Note: the PDK is modified. The flow below ran on ASAP7 with modified .lib files, in which the cells' delays, pin capacitances and power were randomly rescaled. The results are therefore not those of the original ASAP7. The other PDK files (.lef, .gds, wire RC) are unchanged.

**src/rtl/alu_op_sequencer.sv**
```systemverilog
// alu_op_sequencer
//   Command-side initiator for alu_8bit. Accepts load / ALU-op commands over a
//   valid/ready pair, keeps an 8 x 8-bit register file (r0 is accumulator A)
//   plus carry (CY) and zero (Z) flags, drives registered ALU operands, samples
//   the ALU result after ALU_LATENCY cycles, writes back A and the flags, and
//   returns a response over a second valid/ready pair.
//
// Parameters
//   ALU_LATENCY   cycles from ALU port drive to result sample (1..7)
//
// Ports
//   clk, rst_n                 clock (rising edge), async active-low reset
//   cmd_valid / cmd_ready      command handshake
//   cmd_wr                     1 = register load, 0 = ALU op
//   cmd_op[3:0]                ALU operation code
//   cmd_src[2:0]               operand_b source register (load: destination)
//   cmd_use_imm, cmd_imm[7:0]  immediate select / immediate or load data
//   rsp_valid / rsp_ready      response handshake
//   rsp_data, rsp_carry,       A after the op (load: loaded value), CY, Z
//   rsp_zero, rsp_err          rsp_err = divide-by-zero reject
//   alu_a, alu_b, alu_op       registered drive to the ALU
//   alu_result, alu_carry      ALU outputs
//
// Optional feature: define ALU_SEQ_OPCOUNT_EN to add op_count[15:0] (completed
// ALU ops, compares included) and err_count[7:0] (divide-by-zero rejects).
// Both saturate at all-ones; loads are not counted.
//
// state | meaning
// IDLE  | ready for a command
// ISSUE | ALU operands driven, waiting out ALU_LATENCY
// RESP  | response held until the consumer takes it
module alu_op_sequencer #(
  parameter int unsigned ALU_LATENCY = 1
) (
  input  logic       clk,
  input  logic       rst_n,
  input  logic       cmd_valid,
  output logic       cmd_ready,
  input  logic       cmd_wr,
  input  logic [3:0] cmd_op,
  input  logic [2:0] cmd_src,
  input  logic       cmd_use_imm,
  input  logic [7:0] cmd_imm,
  output logic       rsp_valid,
  input  logic       rsp_ready,
  output logic [7:0] rsp_data,
  output logic       rsp_carry,
  output logic       rsp_zero,
  output logic       rsp_err,
  output logic [7:0] alu_a,
  output logic [7:0] alu_b,
  output logic [3:0] alu_op,
  input  logic [7:0] alu_result,
  input  logic       alu_carry
`ifdef ALU_SEQ_OPCOUNT_EN
  ,
  output logic [15:0] op_count,
  output logic [7:0]  err_count
`endif
);

  typedef enum logic [1:0] {IDLE, ISSUE, RESP} state_t;

  localparam logic [3:0] OP_ADD = 4'b0000;
  localparam logic [3:0] OP_SUB = 4'b0001;
  localparam logic [3:0] OP_DIV = 4'b0011;

  state_t          state, state_nxt;
  logic [7:0][7:0] regs;
  logic            flag_cy, flag_z;
  logic [2:0]      wait_cnt;

  logic       accept;
  logic [7:0] opnd_b;
  logic       div0;
  logic       wait_tc;
  logic       wb_cmp;
  logic [7:0] wb_a;
  logic       wb_z;
  logic       wb_cy;

  assign cmd_ready = (state == IDLE);
  assign rsp_valid = (state == RESP);
  assign accept    = cmd_valid & cmd_ready;
  assign opnd_b    = cmd_use_imm ? cmd_imm : regs[cmd_src];
  assign div0      = !cmd_wr && (cmd_op == OP_DIV) && (opnd_b == 8'h00);
  // Counter is loaded with ALU_LATENCY; the result is sampled on the edge
  // that takes it from 1 to 0.
  assign wait_tc   = (state == ISSUE) && (wait_cnt == 3'd1);

  // Writeback values; compares (111x) only update Z.
  always_comb begin
    wb_cmp = (alu_op[3:1] == 3'b111);
    wb_a   = wb_cmp ? regs[0] : alu_result;
    wb_z   = (alu_result == 8'h00);
    wb_cy  = flag_cy;
    if (alu_op == OP_ADD) begin
      wb_cy = alu_carry;
    end else if (alu_op == OP_SUB) begin
      wb_cy = (alu_a < alu_b);
    end
  end

  always_ff @(posedge clk or negedge rst_n) begin
    if (!rst_n) begin
      state <= IDLE;
    end else begin
      state <= state_nxt;
    end
  end

  always_comb begin
    state_nxt = state;
    case (state)
      IDLE: begin
        if (accept) begin
          state_nxt = (cmd_wr || div0) ? RESP : ISSUE;
        end
      end
      ISSUE: begin
        if (wait_tc) begin
          state_nxt = RESP;
        end
      end
      RESP: begin
        if (rsp_ready) begin
          state_nxt = IDLE;
        end
      end
      default: state_nxt = IDLE;
    endcase
  end

  always_ff @(posedge clk or negedge rst_n) begin
    if (!rst_n) begin
      regs      <= '0;
      flag_cy   <= 1'b0;
      flag_z    <= 1'b0;
      wait_cnt  <= 3'd0;
      alu_a     <= 8'h00;
      alu_b     <= 8'h00;
      alu_op    <= 4'h0;
      rsp_data  <= 8'h00;
      rsp_carry <= 1'b0;
      rsp_zero  <= 1'b0;
      rsp_err   <= 1'b0;
    end else begin
      if (accept) begin
        rsp_err <= 1'b0;
        if (cmd_wr) begin
          regs[cmd_src] <= cmd_imm;
          rsp_data      <= cmd_imm;
          rsp_carry     <= flag_cy;
          rsp_zero      <= flag_z;
        end else if (div0) begin
          // ALU is not issued; its ports keep their previous values.
          rsp_err   <= 1'b1;
          rsp_data  <= regs[0];
          rsp_carry <= flag_cy;
          rsp_zero  <= flag_z;
        end else begin
          alu_a    <= regs[0];
          alu_b    <= opnd_b;
          alu_op   <= cmd_op;
          wait_cnt <= 3'(ALU_LATENCY);
        end
      end
      if (state == ISSUE) begin
        wait_cnt <= wait_cnt - 3'd1;
        if (wait_tc) begin
          regs[0]   <= wb_a;
          flag_z    <= wb_z;
          flag_cy   <= wb_cy;
          rsp_data  <= wb_a;
          rsp_zero  <= wb_z;
          rsp_carry <= wb_cy;
        end
      end
    end
  end

`ifdef ALU_SEQ_OPCOUNT_EN
  always_ff @(posedge clk or negedge rst_n) begin
    if (!rst_n) begin
      op_count  <= 16'h0000;
      err_count <= 8'h00;
    end else begin
      if (wait_tc && (op_count != 16'hFFFF)) begin
        op_count <= op_count + 16'h0001;
      end
      if (accept && div0 && (err_count != 8'hFF)) begin
        err_count <= err_count + 8'h01;
      end
    end
  end
`endif

endmodule
```
**config.mk**
```make
export PLATFORM = asap7
export DESIGN_NAME = alu_op_sequencer
export DESIGN_NICKNAME = d
export VERILOG_FILES = /design/src/rtl/alu_op_sequencer.sv
export SDC_FILE = /design/constraint.sdc
export NUM_CORES = 1
export LEC_CHECK = 0
export ABC_AREA = 1
export BUFFER_PORTS_ARGS = -buffer_cell BUFx2_ASAP7_75t_R
export CAP_MARGIN = 30
export CORE_UTILIZATION = 60
export CORNER = WC
export DETAILED_ROUTE_END_ITERATION = 12
export PLACE_DENSITY = 0.79
export SYNTH_ARGS = -nofsm -noshare
export SYNTH_HDL_FRONTEND = slang
export SYNTH_SLANG_ARGS = --single-unit
export WC_NLDM_LIB_FILES = /design/modified/asap7sc7p5t_AO_RVT_SS_nldm_211120.lib /design/modified/asap7sc7p5t_INVBUF_RVT_SS_nldm_220122.lib /design/modified/asap7sc7p5t_OA_RVT_SS_nldm_211120.lib /design/modified/asap7sc7p5t_SIMPLE_RVT_SS_nldm_211120.lib /design/modified/asap7sc7p5t_SEQ_RVT_SS_nldm_220123.lib
```
**constraint.sdc**
```tcl
# times in ps, capacitances in fF
create_clock -name clk -period 500 [get_ports clk]
set_clock_uncertainty 5 [all_clocks]
set_input_delay 100 -clock clk [delete_from_list [all_inputs] [get_ports clk]]
set_output_delay 100 -clock clk [all_outputs]
set_load 0.5 [all_outputs]
```
**asap7_excerpts/config.mk**
```make
# Some lines of asap7/config.mk
# A value set with ?= is a default, which the design's own settings replace.
export DONT_USE_CELLS          = *x1p*_ASAP7* *xp*_ASAP7*
export DONT_USE_CELLS          += SDF* ICG*
export IO_PLACER_H             ?= M4
export IO_PLACER_V             ?= M5
export MIN_ROUTING_LAYER       ?= M2
export MIN_CLK_ROUTING_LAYER   ?= M4
export MAX_ROUTING_LAYER       ?= M7
```
**asap7_excerpts/tech.lef**
```lef
# Some lines of asap7/lef/asap7_tech_1x_201209.lef
LAYER M2
  TYPE ROUTING ;
  DIRECTION HORIZONTAL ;
  WIDTH 0.018 ;
  PITCH 0.045 0.036 ;
END M2
LAYER M3
  TYPE ROUTING ;
  DIRECTION VERTICAL ;
  PITCH 0.036 ;
  WIDTH 0.018 ;
END M3
LAYER M4
  TYPE ROUTING ;
  DIRECTION HORIZONTAL ;
  PITCH 0.048 ;
  WIDTH 0.024 ;
END M4
LAYER M5
  TYPE ROUTING ;
  DIRECTION VERTICAL ;
  PITCH 0.048 ;
  WIDTH 0.024 ;
END M5
LAYER M6
  TYPE ROUTING ;
  DIRECTION HORIZONTAL ;
  PITCH 0.064 ;
  WIDTH 0.032 ;
END M6
LAYER M7
  TYPE ROUTING ;
  DIRECTION VERTICAL ;
  PITCH 0.064 ;
  WIDTH 0.032 ;
  TYPE ROUTING ;
  DIRECTION VERTICAL ;
END M7
# Some lines of asap7/lef/asap7sc7p5t_28_R_1x_220121a.lef
SITE asap7sc7p5t
  CLASS CORE ;
  SIZE 0.054 BY 0.270 ;
END asap7sc7p5t
```
**asap7_excerpts/setRC.tcl**
```tcl
# Some lines of asap7/setRC.tcl
# Resistance in kohm and capacitance in fF, per um of wire. Final timing uses extracted values instead.
set_layer_rc -layer M2 -resistance 4.62311E-02 -capacitance 1.84542E-01
set_layer_rc -layer M3 -resistance 3.63251E-02 -capacitance 1.53955E-01
set_layer_rc -layer M4 -resistance 2.03083E-02 -capacitance 1.89434E-01
set_layer_rc -layer M5 -resistance 1.93005E-02 -capacitance 1.71593E-01
set_layer_rc -layer M6 -resistance 1.18619E-02 -capacitance 1.76146E-01
set_layer_rc -layer M7 -resistance 1.25311E-02 -capacitance 1.47030E-01
set_wire_rc -signal -resistance 3.23151E-02 -capacitance 1.73323E-01
set_wire_rc -clock -resistance 5.13971E-02 -capacitance 1.44549E-01
```
**asap7_excerpts/modified/cells.lib**
```liberty
/* Modified .lib (not the original ASAP7 values) */
/* An excerpt, not the whole library; the values are the modified ones that the flow read. It holds,
   for a selection of cell families, the type with the most total area after synthesis (run 1). Some
   cells of the worst setup path after layout (run 1) are included. Some of that path's arcs have
   their delay table, with only the index points near the path's slews and loads. Where several
   tables fit an arc's edges, the slowest sets its delay; tables that set no delay on this path are
   left out. Further tables are examples, with their first few index points only. Units and nominal
   conditions, the same in each file, are given once. Everything else is left out. */
/* /design/modified/asap7sc7p5t_AO_RVT_SS_nldm_211120.lib (modified) */
library (asap7sc7p5t_AO_RVT_SS_nldm_211120) {
  delay_model : table_lookup;
  capacitive_load_unit (1,ff);
  leakage_power_unit : "1pW";
  time_unit : "1ps";
  voltage_unit : "1V";
  nom_voltage : 0.63;
  lu_table_template (delay_template_7x7_x1) {
    variable_1 : input_net_transition;
    variable_2 : total_output_net_capacitance;
  }
  power_lut_template (power_template_7x7_x1) {
    variable_1 : input_transition_time;
    variable_2 : total_output_net_capacitance;
  }
  cell (AO21x1_ASAP7_75t_R) {
    area : 0.08748;
    pin (Y) {
      direction : output;
      function : "(A1 * A2) + (B)";
      timing () {
        related_pin : "B";
        timing_sense : positive_unate;
        timing_type : combinational;
        when : "(!A1 * A2)";
        cell_rise (delay_template_7x7_x1) {
          index_1 ("10, 20");
          index_2 ("0.72, 1.44");
          values ( \
            "11.1704, 13.7328", \
            "13.0019, 15.5619" \
          );
        }
      }
    }
    pin (A1) {
      direction : input;
      capacitance : 0.550521;
    }
    pin (A2) {
      direction : input;
      capacitance : 0.56523;
    }
    pin (B) {
      direction : input;
      capacitance : 0.566181;
    }
  }
  cell (AOI21x1_ASAP7_75t_R) {
    area : 0.11664;
    leakage_power () {
      value : 1157.61;
    }
    pin (Y) {
      direction : output;
      function : "(!A1 * !B) + (!A2 * !B)";
      internal_power () {
        related_pin : "B";
        when : "(!A1 * !A2)";
        rise_power (power_template_7x7_x1) {
          index_1 ("5, 10");
          index_2 ("0.36, 0.72");
          values ( \
            "0.154502, 0.156394", \
            "0.151839, 0.152843" \
          );
        }
      }
    }
    pin (A1) {
      direction : input;
      capacitance : 1.10151;
    }
    pin (A2) {
      direction : input;
      capacitance : 0.947327;
    }
    pin (B) {
      direction : input;
      capacitance : 1.14099;
    }
  }
}
/* /design/modified/asap7sc7p5t_INVBUF_RVT_SS_nldm_220122.lib (modified) */
library (asap7sc7p5t_INVBUF_RVT_SS_nldm_211120) {
  lu_table_template (delay_template_7x7_x1) {
    variable_1 : input_net_transition;
    variable_2 : total_output_net_capacitance;
  }
  cell (BUFx2_ASAP7_75t_R) {
    area : 0.0729;
    pin (Y) {
      direction : output;
      function : "A";
      timing () {
        related_pin : "A";
        timing_sense : positive_unate;
        timing_type : combinational;
        cell_fall (delay_template_7x7_x1) {
          index_1 ("80, 160, 320");
          index_2 ("5.76, 11.52");
          values ( \
            "37.2491, 45.706", \
            "46.2212, 54.8959", \
            "57.8692, 66.8433" \
          );
        }
      }
    }
    pin (A) {
      direction : input;
      capacitance : 0.602735;
    }
  }
  cell (BUFx6f_ASAP7_75t_R) {
    area : 0.1458;
    leakage_power () {
      value : 5884.02;
    }
    pin (Y) {
      direction : output;
      function : "A";
    }
    pin (A) {
      direction : input;
      capacitance : 1.3319;
    }
  }
  cell (INVx1_ASAP7_75t_R) {
    area : 0.04374;
    leakage_power () {
      value : 530.369;
    }
    pin (Y) {
      direction : output;
      function : "!A";
    }
    pin (A) {
      direction : input;
      capacitance : 0.4688;
    }
  }
  cell (INVx3_ASAP7_75t_R) {
    area : 0.0729;
    pin (Y) {
      direction : output;
      function : "!A";
      timing () {
        related_pin : "A";
        timing_sense : negative_unate;
        timing_type : combinational;
        cell_rise (delay_template_7x7_x1) {
          index_1 ("40, 80");
          index_2 ("2.88, 5.76");
          values ( \
            "11.0098, 15.0336", \
            "14.5824, 20.2657" \
          );
        }
      }
    }
    pin (A) {
      direction : input;
      capacitance : 1.33016;
    }
  }
}
/* /design/modified/asap7sc7p5t_OA_RVT_SS_nldm_211120.lib (modified) */
library (asap7sc7p5t_OA_RVT_SS_nldm_211120) {
  lu_table_template (delay_template_7x7_x1) {
    variable_1 : input_net_transition;
    variable_2 : total_output_net_capacitance;
  }
  cell (OAI21x1_ASAP7_75t_R) {
    area : 0.11664;
    leakage_power () {
      value : 1775.57;
    }
    pin (Y) {
      direction : output;
      function : "(!A1 * !A2) + (!B)";
      timing () {
        related_pin : "A1";
        timing_sense : negative_unate;
        timing_type : combinational;
        cell_rise (delay_template_7x7_x1) {
          index_1 ("5, 10");
          index_2 ("0.72, 1.44");
          values ( \
            "12.2408, 16.0285", \
            "13.3835, 17.1533" \
          );
        }
      }
    }
    pin (A1) {
      direction : input;
      capacitance : 1.14135;
    }
    pin (A2) {
      direction : input;
      capacitance : 0.970547;
    }
    pin (B) {
      direction : input;
      capacitance : 1.29599;
    }
  }
}
/* /design/modified/asap7sc7p5t_SIMPLE_RVT_SS_nldm_211120.lib (modified) */
library (asap7sc7p5t_SIMPLE_RVT_SS_nldm_211120) {
  lu_table_template (delay_template_7x7_x1) {
    variable_1 : input_net_transition;
    variable_2 : total_output_net_capacitance;
  }
  power_lut_template (power_template_7x7_x1) {
    variable_1 : input_transition_time;
    variable_2 : total_output_net_capacitance;
  }
  cell (AND3x1_ASAP7_75t_R) {
    area : 0.08748;
    leakage_power () {
      value : 2005.37;
    }
    pin (Y) {
      direction : output;
      function : "(A * B * C)";
      timing () {
        related_pin : "A";
        timing_sense : positive_unate;
        timing_type : combinational;
        cell_fall (delay_template_7x7_x1) {
          index_1 ("20, 40");
          index_2 ("5.76, 11.52");
          values ( \
            "46.3354, 71.7193", \
            "51.8483, 77.3458" \
          );
        }
      }
    }
    pin (A) {
      direction : input;
      capacitance : 0.504775;
    }
    pin (B) {
      direction : input;
      capacitance : 0.470242;
    }
    pin (C) {
      direction : input;
      capacitance : 0.469516;
    }
  }
  cell (MAJx2_ASAP7_75t_R) {
    area : 0.13122;
    leakage_power () {
      value : 1748.92;
    }
    pin (Y) {
      direction : output;
      function : "(A * B) + (A * C) + (B * C)";
      timing () {
        related_pin : "A";
        timing_sense : positive_unate;
        timing_type : combinational;
        cell_rise (delay_template_7x7_x1) {
          index_1 ("5, 10, 20");
          index_2 ("1.44, 2.88");
          values ( \
            "16.4892, 19.5517", \
            "17.2824, 20.3364", \
            "18.9449, 21.9922" \
          );
        }
      }
    }
    pin (A) {
      direction : input;
      capacitance : 0.661497;
    }
    pin (B) {
      direction : input;
      capacitance : 1.24501;
    }
    pin (C) {
      direction : input;
      capacitance : 1.05032;
    }
  }
  cell (NAND2x1_ASAP7_75t_R) {
    area : 0.08748;
    leakage_power () {
      value : 846.517;
    }
    pin (Y) {
      direction : output;
      function : "(!A) + (!B)";
      timing () {
        related_pin : "B";
        timing_sense : negative_unate;
        timing_type : combinational;
        cell_rise (delay_template_7x7_x1) {
          index_1 ("20, 40, 80, 160");
          index_2 ("0.72, 1.44, 2.88");
          values ( \
            "11.9326, 15.1774, 21.6695", \
            "15.7117, 19.9836, 26.6713", \
            "20.9257, 26.7323, 35.7853", \
            "28.0649, 36.0915, 48.6426" \
          );
        }
      }
    }
    pin (A) {
      direction : input;
      capacitance : 1.07288;
    }
    pin (B) {
      direction : input;
      capacitance : 1.07236;
    }
  }
  cell (NOR2x1_ASAP7_75t_R) {
    area : 0.08748;
    leakage_power () {
      value : 1704.19;
    }
    pin (Y) {
      direction : output;
      function : "(!A * !B)";
      internal_power () {
        related_pin : "B";
        rise_power (power_template_7x7_x1) {
          index_1 ("5, 10");
          index_2 ("0.72, 1.44, 2.88");
          values ( \
            "0.232782, 0.23617, 0.23803", \
            "0.226541, 0.230604, 0.234004" \
          );
        }
      }
    }
    pin (A) {
      direction : input;
      capacitance : 0.921401;
    }
    pin (B) {
      direction : input;
      capacitance : 0.936541;
    }
  }
  cell (NOR2x2_ASAP7_75t_R) {
    area : 0.1458;
    pin (Y) {
      direction : output;
      function : "(!A * !B)";
      timing () {
        related_pin : "B";
        timing_sense : negative_unate;
        timing_type : combinational;
        cell_fall (delay_template_7x7_x1) {
          index_1 ("5, 10, 20, 40, 80");
          index_2 ("2.88, 5.76, 11.52, 23.04");
          values ( \
            "11.7512, 17.7247, 29.5029, 52.9632", \
            "13.2221, 19.271, 31.0368, 54.492", \
            "16.3164, 22.3071, 34.2234, 57.6613", \
            "21.832, 28.6433, 40.4753, 64.0854", \
            "29.7048, 39.113, 53.3107, 76.9229" \
          );
        }
      }
    }
    pin (A) {
      direction : input;
      capacitance : 1.77393;
    }
    pin (B) {
      direction : input;
      capacitance : 1.88868;
    }
  }
  cell (OR3x1_ASAP7_75t_R) {
    area : 0.08748;
    leakage_power () {
      value : 1442.09;
    }
    pin (Y) {
      direction : output;
      function : "(A) + (B) + (C)";
      timing () {
        related_pin : "A";
        timing_sense : positive_unate;
        timing_type : combinational;
        cell_rise (delay_template_7x7_x1) {
          index_1 ("5, 10");
          index_2 ("0.72, 1.44");
          values ( \
            "18.2883, 22.9213", \
            "19.9462, 24.6021" \
          );
        }
      }
    }
    pin (A) {
      direction : input;
      capacitance : 0.637048;
    }
    pin (B) {
      direction : input;
      capacitance : 0.592647;
    }
    pin (C) {
      direction : input;
      capacitance : 0.593252;
    }
  }
  cell (TIEHIx1_ASAP7_75t_R) {
    area : 0.04374;
    leakage_power () {
      value : 1.46708;
    }
    pin (H) {
      direction : output;
      function : "1";
    }
  }
  cell (XOR2x2_ASAP7_75t_R) {
    area : 0.16038;
    leakage_power () {
      value : 2567.39;
    }
    pin (Y) {
      direction : output;
      function : "(A * !B) + (!A * B)";
      timing () {
        related_pin : "A";
        timing_sense : positive_unate;
        timing_type : combinational;
        when : "!B";
        cell_rise (delay_template_7x7_x1) {
          index_1 ("5, 10");
          index_2 ("1.44, 2.88");
          values ( \
            "26.8892, 31.8592", \
            "28.0748, 33.0342" \
          );
        }
      }
    }
    pin (A) {
      direction : input;
      capacitance : 0.821837;
    }
    pin (B) {
      direction : input;
      capacitance : 0.874121;
    }
  }
}
/* /design/modified/asap7sc7p5t_SEQ_RVT_SS_nldm_220123.lib (modified) */
library (asap7sc7p5t_SEQ_RVT_SS_nldm_220123) {
  lu_table_template (delay_template_7x7) {
    variable_1 : input_net_transition;
    variable_2 : total_output_net_capacitance;
  }
  power_lut_template (passive_power_template_7x1) {
    variable_1 : input_transition_time;
  }
  cell (DFFASRHQNx1_ASAP7_75t_R) {
    area : 0.37908;
    leakage_power () {
      value : 5325.84;
    }
    pin (QN) {
      direction : output;
      function : "IQN";
      timing () {
        related_pin : "CLK";
        timing_sense : non_unate;
        timing_type : rising_edge;
        cell_fall (delay_template_7x7) {
          index_1 ("20, 40, 80");
          index_2 ("5.76, 11.52");
          values ( \
            "90.9846, 113.862", \
            "95.8146, 118.716", \
            "103.566, 126.472" \
          );
        }
      }
    }
    pin (CLK) {
      direction : input;
      capacitance : 0.416623;
      internal_power () {
        when : "(!D * !RESETN * !SETN * !QN)";
        rise_power (passive_power_template_7x1) {
          index_1 ("5, 10");
          values ( \
            "0.244108, 0.2423" \
          );
        }
      }
    }
    pin (D) {
      direction : input;
      capacitance : 0.506699;
    }
    pin (RESETN) {
      direction : input;
      capacitance : 0.675864;
    }
    pin (SETN) {
      direction : input;
      capacitance : 0.985354;
    }
    ff (IQN,IQNN) {
      clear : "!SETN";
      clocked_on : "CLK";
      next_state : "!D";
      preset : "!RESETN";
    }
  }
}
```
The following results are with the modified .lib, not the original.
The excerpt's cells in the synthesized netlist (run 1)
{"cell_type": "DFFASRHQNx1", "count": 102, "total_area_um2": 38.666}
{"cell_type": "AOI21x1", "count": 103, "total_area_um2": 12.014}
{"cell_type": "NOR2x1", "count": 74, "total_area_um2": 6.474}
{"cell_type": "AO21x1", "count": 65, "total_area_um2": 5.686}
{"cell_type": "NAND2x1", "count": 48, "total_area_um2": 4.199}
{"cell_type": "INVx1", "count": 74, "total_area_um2": 3.237}
{"cell_type": "BUFx6f", "count": 14, "total_area_um2": 2.041}
{"cell_type": "BUFx2", "count": 16, "total_area_um2": 1.166}
{"cell_type": "OAI21x1", "count": 9, "total_area_um2": 1.050}
{"cell_type": "AND3x1", "count": 10, "total_area_um2": 0.875}
{"cell_type": "OR3x1", "count": 9, "total_area_um2": 0.787}
{"cell_type": "NOR2x2", "count": 5, "total_area_um2": 0.729}
{"cell_type": "XOR2x2", "count": 1, "total_area_um2": 0.160}
{"cell_type": "INVx3", "count": 2, "total_area_um2": 0.146}
{"cell_type": "MAJx2", "count": 1, "total_area_um2": 0.131}
{"cell_type": "TIEHIx1", "count": 1, "total_area_um2": 0.044}
{"cell_type": "other types (20)", "count": 85, "total_area_um2": 11.635}
{"cell_type": "all cells", "count": 619, "total_area_um2": 89.040}

Worst setup path after layout (run 1), arc by arc
Loads are pin plus wire capacitance. Wire resistance can move a delay away from a plain table lookup.
{"block": "layout_launch", "path_type": "reg-to-reg", "launch_clock_arrival_ps": 55.4}
{"cell_type": "DFFASRHQNx1", "pins": "CLK->QN", "edge_in_out": "rise->fall", "wire_delay_in_ps": 0.0, "input_transition_ps": 26.7, "fanout": 6, "output_load_fF": 6.14, "arc_delay_ps": 93.8}
{"cell_type": "NAND2x1", "pins": "B->Y", "edge_in_out": "fall->rise", "wire_delay_in_ps": 0.5, "input_transition_ps": 65.0, "fanout": 1, "output_load_fF": 0.91, "arc_delay_ps": 20.3}
{"cell_type": "INVx2", "pins": "A->Y", "edge_in_out": "rise->fall", "wire_delay_in_ps": 0.0, "input_transition_ps": 22.3, "fanout": 2, "output_load_fF": 2.97, "arc_delay_ps": 8.8}
{"cell_type": "NAND2x2", "pins": "B->Y", "edge_in_out": "fall->rise", "wire_delay_in_ps": 0.2, "input_transition_ps": 10.0, "fanout": 12, "output_load_fF": 12.68, "arc_delay_ps": 33.4}
{"cell_type": "NOR2x2", "pins": "B->Y", "edge_in_out": "rise->fall", "wire_delay_in_ps": 1.9, "input_transition_ps": 72.0, "fanout": 8, "output_load_fF": 10.24, "arc_delay_ps": 46.6}
{"cell_type": "INVx3", "pins": "A->Y", "edge_in_out": "fall->rise", "wire_delay_in_ps": 0.9, "input_transition_ps": 59.5, "fanout": 2, "output_load_fF": 4.12, "arc_delay_ps": 14.5}
{"cell_type": "NOR2x2", "pins": "B->Y", "edge_in_out": "rise->fall", "wire_delay_in_ps": 0.6, "input_transition_ps": 18.8, "fanout": 4, "output_load_fF": 2.89, "arc_delay_ps": 15.9}
{"cell_type": "AND3x1", "pins": "A->Y", "edge_in_out": "fall->fall", "wire_delay_in_ps": 0.3, "input_transition_ps": 29.5, "fanout": 9, "output_load_fF": 7.92, "arc_delay_ps": 57.8}
{"cell_type": "BUFx2", "pins": "A->Y", "edge_in_out": "fall->fall", "wire_delay_in_ps": 0.4, "input_transition_ps": 80.8, "fanout": 8, "output_load_fF": 7.07, "arc_delay_ps": 38.8}
{"cell_type": "NOR2x1", "pins": "B->Y", "edge_in_out": "fall->rise", "wire_delay_in_ps": 1.0, "input_transition_ps": 26.9, "fanout": 1, "output_load_fF": 0.73, "arc_delay_ps": 15.1}
{"cell_type": "AO21x1", "pins": "B->Y", "edge_in_out": "rise->rise", "wire_delay_in_ps": 0.1, "input_transition_ps": 18.1, "fanout": 1, "output_load_fF": 0.73, "arc_delay_ps": 12.7}
{"block": "layout_path_end", "arrival_time_ps": 419.0, "required_ps": 529.5, "path_slack_ps": 110.6}

The following results are with the modified .lib, not the original.
==> results of run 1 <==
metal layers:
layer | GRT usage | part of all wire
M7 | 0 | 0
M6 | 0 | 0
M5 | 0.0315 | 0.026
M4 | 0.0268 | 0.13
M3 | 0.217 | 0.48
M2 | 0.283 | 0.36
worst reg2reg max path, stage by stage, from the launching register on:
cell	delay (ps)
DFFASRHQNx1	94
NAND2x1	21
INVx2	9
NAND2x2	34
NOR2x2	49
INVx3	15
NOR2x2	16
AND3x1	58
BUFx2	39
NOR2x1	16
AO21x1	13
kinds of logic after synthesis:
family | Yosys count | synth area share
AO/OA/AOI/OAI | 228 | 0.300
AND/OR/NAND/NOR | 160 | 0.169
buffers and inverters | 126 | 0.0928
flip-flops | 102 | 0.434
XOR/XNOR | 1 | 0.00180
adder cells (fa/ha/maj) | 1 | 0.00147
other | 1 | 0.000491
state kept, by name, summed over array words and instances, names as in the netlist:
register,count
alu_a,8
alu_b,8
alu_op,4
flag_cy,1
flag_z,1
regs,64
rsp_carry,1
rsp_data,8
rsp_err,1
rsp_zero,1
state,2
wait_cnt,3
through the flow:
step | cells | hold slack [ps] | setup slack (ps)
floorplan | 720 | 45.6 | 169
global placement | 838 | 47.4 | 84.3
detailed placement | 838 | 48.4 | 79.2
CTS | 854 | 46.5 | 113
global route | 854 | 45.5 | 92.8
finish | 854 | 47.8 | 111
layout by cell type, fill, tap and decap left out, drive strengths merged, types with 8 or more instances in the layout:
cell type / count
AND3: 10
AO21: 67
AO221: 8
AOI21: 103
AOI211: 11
AOI22: 15
BUF: 85
DFFASRHQN: 102
INV: 86
NAND2: 54
NOR2: 79
OAI21: 9
OR3: 9
TIEHI: 102
power by group:
| part | leakage (µW) | total (µW) | switching [µW] | internal [µW] |
|---|---|---|---|---|
| combinational | 0.430 | 388 | 211 | 177 |
| sequential | 0.340 | 476 | 90.7 | 385 |
| clock | 0.0370 | 137 | 64.7 | 72.0 |
worst max-delay path by stage:
stage,depth (start not counted),endpoint,slack (ps),startpoint
floorplan,10,alu_a[5],169,cmd_use_imm
CTS,10,regs[30],113,state[0]
detailed placement,11,alu_a[1],79,cmd_src[0]
global placement,11,alu_a[5],84,cmd_src[0]
global route,10,regs[30],93,state[0]
finish,10,regs[30],111,state[0]
cell type report:
| class | count | share of cell area |
|---|---|---|
| Clock buffer | 12 | 0.0172 |
| Clock inverter | 4 | 0.00558 |
| Inverter | 83 | 0.0392 |
| Multi-Input combinational cell | 390 | 0.424 |
| Sequential cell | 102 | 0.389 |
| Tap cell | 88 | 0.0258 |
| Tie cell | 102 | 0.0449 |
| Timing Repair Buffer | 73 | 0.0542 |
==> flow_summary_export.csv, run 1 <==
group,metric,value,unit
timing,hold_viol,0,
die,rows,44,
logic_synthesis,syn-cell-area,89.0,µm²
routing,wire_per_inst,2.06,µm
power,ir_drop,2.75,mV
die,die_w,14.2,µm
timing,worst_slew_pin_slew,184,ps
logic_synthesis,yosys_most_used_dff,"DFFASRHQNx1",
logic_synthesis,synthDistinctLibCells,36,
cts,cts_resized,0,
power,leakage,0.807,µW
finish,fin_area,99.3,µm²
setup_path,cp_slowest_stage_delay,94,ps
finish,nets,791,
logic_synthesis,async_reset_ff_frac,1.00,
timing,max_slew_margin,0.426,
cts,cts.clk_slew.worst_paths,27,ps
setup_path,cp_slowest_cell,"DFFASRHQNx1",
routing,via_per_inst,7.13,
timing,rsz0062_at_grt,"false",
setup_path,start_kind,"flop",
placed_design,placed_area,97.0,µm²
global_routing,grt_use_total,0.113,
setup_path,worstPathArrival,419,ps
routing,firstDrtPassIters,3,
finish,layout-drive-gt1-share,0.168,
setup_path,required,530,ps
routing,wl_m3,849,µm
run_status,status,"finished, final reports clean",
placed_design,place_hpwl,1.32,mm
logic_synthesis,yosys_warnings,1,
timing,finalSetupViolCount,0,
die,die_h,14.2,µm
timing,fin_crit_sh,0.779,
die,core_area,144,µm²
cts,cts_setup_buffers,0,
cts,h-tree-depth,3,
setup_path,path_cells,"NAND2x1 -> INVx2 -> NAND2x2 -> NOR2x2 -> INVx3 -> NOR2x2 -> AND3x1 -> BUFx2 -> NOR2x1 -> AO21x1",
cts,hold_buffers,0,
timing,slew_violations,0,
worst_hold_path,hold_path.class,"reg2reg",
cts,clock-root-buffer,"BUFx4",
logic_synthesis,yosysTopAreaCellShare,0.434,
worst_hold_path,hp-start,"rsp_carry",
cts,clockBufferDepth,2,
global_routing,grt_pass1_wl,2.86,mm
setup_path,worst-setup-path-type,"reg2reg",
logic_synthesis,synthCells,619,
finish,fin_util,0.688,
cts,cts.sinks,102,
finish,multi_input_area,42.1,µm²
cts,cts_buffers,9,
setup_path,crit_fanout,12,
die,start_util,0.617,
global_routing,grt_pass1_vias,5739,
power,power_density,10100,nW/µm²
power,totalPowerFinal,1000,µW
placed_design,gp_congestion,0.577,
global_routing,grt.overflow.total,0,
logic_synthesis,synth_commonest_cells,"103 x AOI21x1, 102 x DFFASRHQNx1, 74 x INVx1, 74 x NOR2x1, 65 x AO21x1",
setup_path,r2r.worst_path.cells,10,
logic_synthesis,synth.avg_cell_area,0.144,µm²
job,drv_cap,0,
cts,cts_tree,"built",
timing,fin_crit,389,ps
routing,drtIter0Drc,136,
timing,totalNegativeSetupSlack,0,ps
die,num_io_pins,63,
routing,vias,6089,
worst_hold_path,whs_path_depth,1,
cts,clk_latency,57,ps
logic_synthesis,yosysTopAreaCell,"DFFASRHQNx1",
finish,n_fill_cell,752,
setup_path,crit_family,"simple AND/OR/NAND/NOR gates",
routing,wl_m2,640,µm
placed_design,io_buffers,62,
logic_synthesis,yosys-top-cells-area,"DFFASRHQNx1 43%, AOI21x1 13%, NOR2x1 7.3%",
routing,ant_nets,0,
finish,register_area,38.7,µm²
routing,drc_errors,0,
setup_path,crit_path_frequent_cell,"NOR2x2",
global_routing,grt_max_degree,71,
logic_synthesis,synth_most_common_cell,"AOI21x1",
finish,diodes,0,
logic_synthesis,ys_seq_area_frac,0.434,
routing,dr_wl_m4,223,µm
die,die_area,201,µm²
routing,routed_wl,1.76,mm
setup_path,r2r-end,"regs[30]",
setup_path,cp-end-kind,"flop",
worst_hold_path,min_to,"rsp_carry",
finish,syn2layout_area_growth,11.5,%
setup_path,r2r_slack,111,ps
timing,fmax,2570,MHz
setup_path,cp.buffers_inverters,3,
setup_path,timing.rr.start,"state[0]",
logic_synthesis,synth_seq_cells,102,
No activity file was read; power rests on OpenSTA's default activity.
==> run 2, diff against run 1 <==
==> constraint.sdc (replaced) <==
# times in ps, capacitances in fF
create_clock -name clk -period 400 [get_ports clk]
set_clock_uncertainty 5 [all_clocks]
set_input_delay 80 -clock clk [delete_from_list [all_inputs] [get_ports clk]]
set_output_delay 80 -clock clk [all_outputs]
set_load 0.5 [all_outputs]
The following results are with the modified .lib, not the original.
==> run 2 against run 1 <==
Sequential power is 24% higher. Register-to-register slack worse by 51 ps. Critical path depth fell by 3. Largest cell class unchanged. Non-clock buffer count up 7. Clock power hardly changed. Setup slack got worse by 51 ps. Global-route usage is 0.27 points higher. Via count rose by 1.2%. Maximum frequency is 14% higher. Total power grew 22%.
==> flow_summary_export.csv, run 2 (synthesized netlist as in run 1, its figures left out) <==
group,metric,value,unit
finish,nets,798,
placed_design,place_hpwl,1.37,mm
cts,cts_tree,"built",
power,switchingPower,462,µW
setup_path,timing.rr.start,"state[0]",
cts,h-tree-depth,3,
cts,cts.sinks,102,
finish,final_cell_mix,"103 x AOI21x1, 102 x DFFASRHQNx1, 102 x TIEHIx1, 76 x BUFx2",
timing,rsz0062_at_grt,"false",
timing,totalNegativeSetupSlack,0,ps
die,core_area,144,µm²
timing,fmax,2930,MHz
cts,clk_latency,57,ps
die,die_area,201,µm²
setup_path,cp-end-kind,"flop",
finish,regMostFlops,"regs",
timing,fin_crit,341,ps
power,internal_power,760,µW
run_status,status,"finished, final reports clean",
setup_path,path_cells,"NOR2x1 -> NAND2x1 -> INVx2 -> NOR2x1 -> AO21x1 -> AOI21x1 -> INVx1",
global_routing,grt_use_total,0.116,
setup_path,start_kind,"flop",
cts,cts_buffers,9,
power,totalPowerFinal,1220,µW
finish,n_fill_cell,761,
timing,max_slew_margin,0.581,
worst_hold_path,hold_path.class,"in2reg",
cts,clockBufferDepth,2,
routing,drtIter0Drc,211,
worst_hold_path,hp-start,"cmd_op[0]",
die,rows,44,
setup_path,crit_path_frequent_cell,"NOR2x1",
timing,fin_crit_sh,0.852,
power,p_sw_frac,0.378,
die,die_h,14.2,µm
global_routing,grt_pass1_vias,5600,
routing,vias,6162,
setup_path,r2r-end,"rsp_data[0]",
setup_path,required,430,ps
routing,via_per_inst,7.16,
routing,drc_errors,0,
timing,finalSetupViolCount,0,
worst_hold_path,whs_path_depth,3,
worst_hold_path,min_to,"alu_op[0]",
placed_design,placed_area,97.7,µm²
setup_path,worst-setup-path-type,"reg2reg",
timing,hold_slack,26.8,ps
timing,hold_viol,0,
cts,cts.clk_slew.worst_paths,27,ps
global_routing,grt.overflow.total,0,
job,drv_cap,0,
cts,cts_setup_buffers,0,
cts,cts_resized,0,
routing,ant_nets,0,
routing,firstDrtPassIters,4,
finish,register_area,38.7,µm²
routing,routed_wl,1.81,mm
setup_path,worstPathArrival,371,ps
finish,syn2layout_area_growth,12.5,%
finish,largest_reg_flops,64,
power,pwr-share-seq,0.483,
power,ir_drop,3.32,mV
cts,clock-root-buffer,"BUFx4",
power,p_clk_frac,0.112,
finish,fin_area,100,µm²
power,power_density,12200,nW/µm²
timing,slew_violations,0,
finish,layout-drive-gt1-share,0.176,
placed_design,io_buffers,62,
placed_design,gp_congestion,0.608,
timing,worst_slew_pin_slew,134,ps
finish,diodes,0,
die,die_w,14.2,µm
finish,layout_commonest_cell,"AOI21x1",
setup_path,cp_slowest_stage_delay,90,ps
global_routing,grt_pass1_wl,2.91,mm
setup_path,r2r.worst_path.cells,7,
routing,wire_per_inst,2.11,µm
power,leakage,0.808,µW
die,start_util,0.617,
power,p_comb_frac,0.406,
finish,multi_input_area,42.1,µm²
global_routing,grt_max_degree,42,
setup_path,cp_slowest_cell,"DFFASRHQNx1",
setup_path,r2r_slack,59,ps
cts,hold_buffers,0,
setup_path,crit_fanout,10,
die,num_io_pins,63,
==> run 2: changes by cell type in the layout (fill, tap and decap cells not counted), sizes merged <==
cell,change
BUF,+4
CKINVDC,+3
==> run 2: worst max path at each step <==
stage                           start          end  cells past startpoint
final                        state[0]  rsp_data[0]                      7
after global placement     cmd_src[2]  rsp_data[7]                     11
after CTS                    state[0]  rsp_data[6]                      7
after global routing         state[0]  rsp_data[7]                      7
after detailed placement   cmd_src[2]  rsp_data[7]                     11
after floorplan           cmd_use_imm     alu_a[5]                     10
==> run 2: routing by layer <==
layer	wire (µm)	track usage	up-vias	share of wire
M7	0	0	-	0
M6	0	0	0	0
M5	49	0.0315	0	0.027
M4	231	0.0242	53	0.13
M3	868	0.219	465	0.48
M2	666	0.298	3408	0.37
M1	-	-	2236	-
==> run 2: critical path: cells and delay by family, from the launching register on <==
kind,cells,cell delay (ps)
buffers and inverters,2,31
flip-flops,1,90
AND/OR/NAND/NOR,3,123
AO/OA/AOI/OAI,2,64
==> run 2: power by group through the flow <==
stage	Combinational [µW]	Sequential [µW]	Clock (µW)
after CTS	497	590	137
after global routing	523	598	146
after global placement	488	593	0
after floorplan	402	577	0
after detailed placement	496	595	0
final	496	590	137
==> run 2: area by class of cell <==
type                            instances  share of cell area
Clock buffer                            9             0.00917
Clock inverter                          7              0.0159
Tie cell                              102              0.0445
Timing Repair Buffer                   80              0.0600
Sequential cell                       102               0.386
Multi-Input combinational cell        390               0.420
Inverter                               83              0.0389
Tap cell                               88              0.0256
==> run 2: stage by stage <==
step	util	setup slack, ps	std cells
floorplan	-	89.0	720
global placement	0.677	36.9	845
detailed placement	0.677	30.2	845
CTS	0.694	60.9	861
global route	0.694	48.5	861
finish	0.694	59.3	861
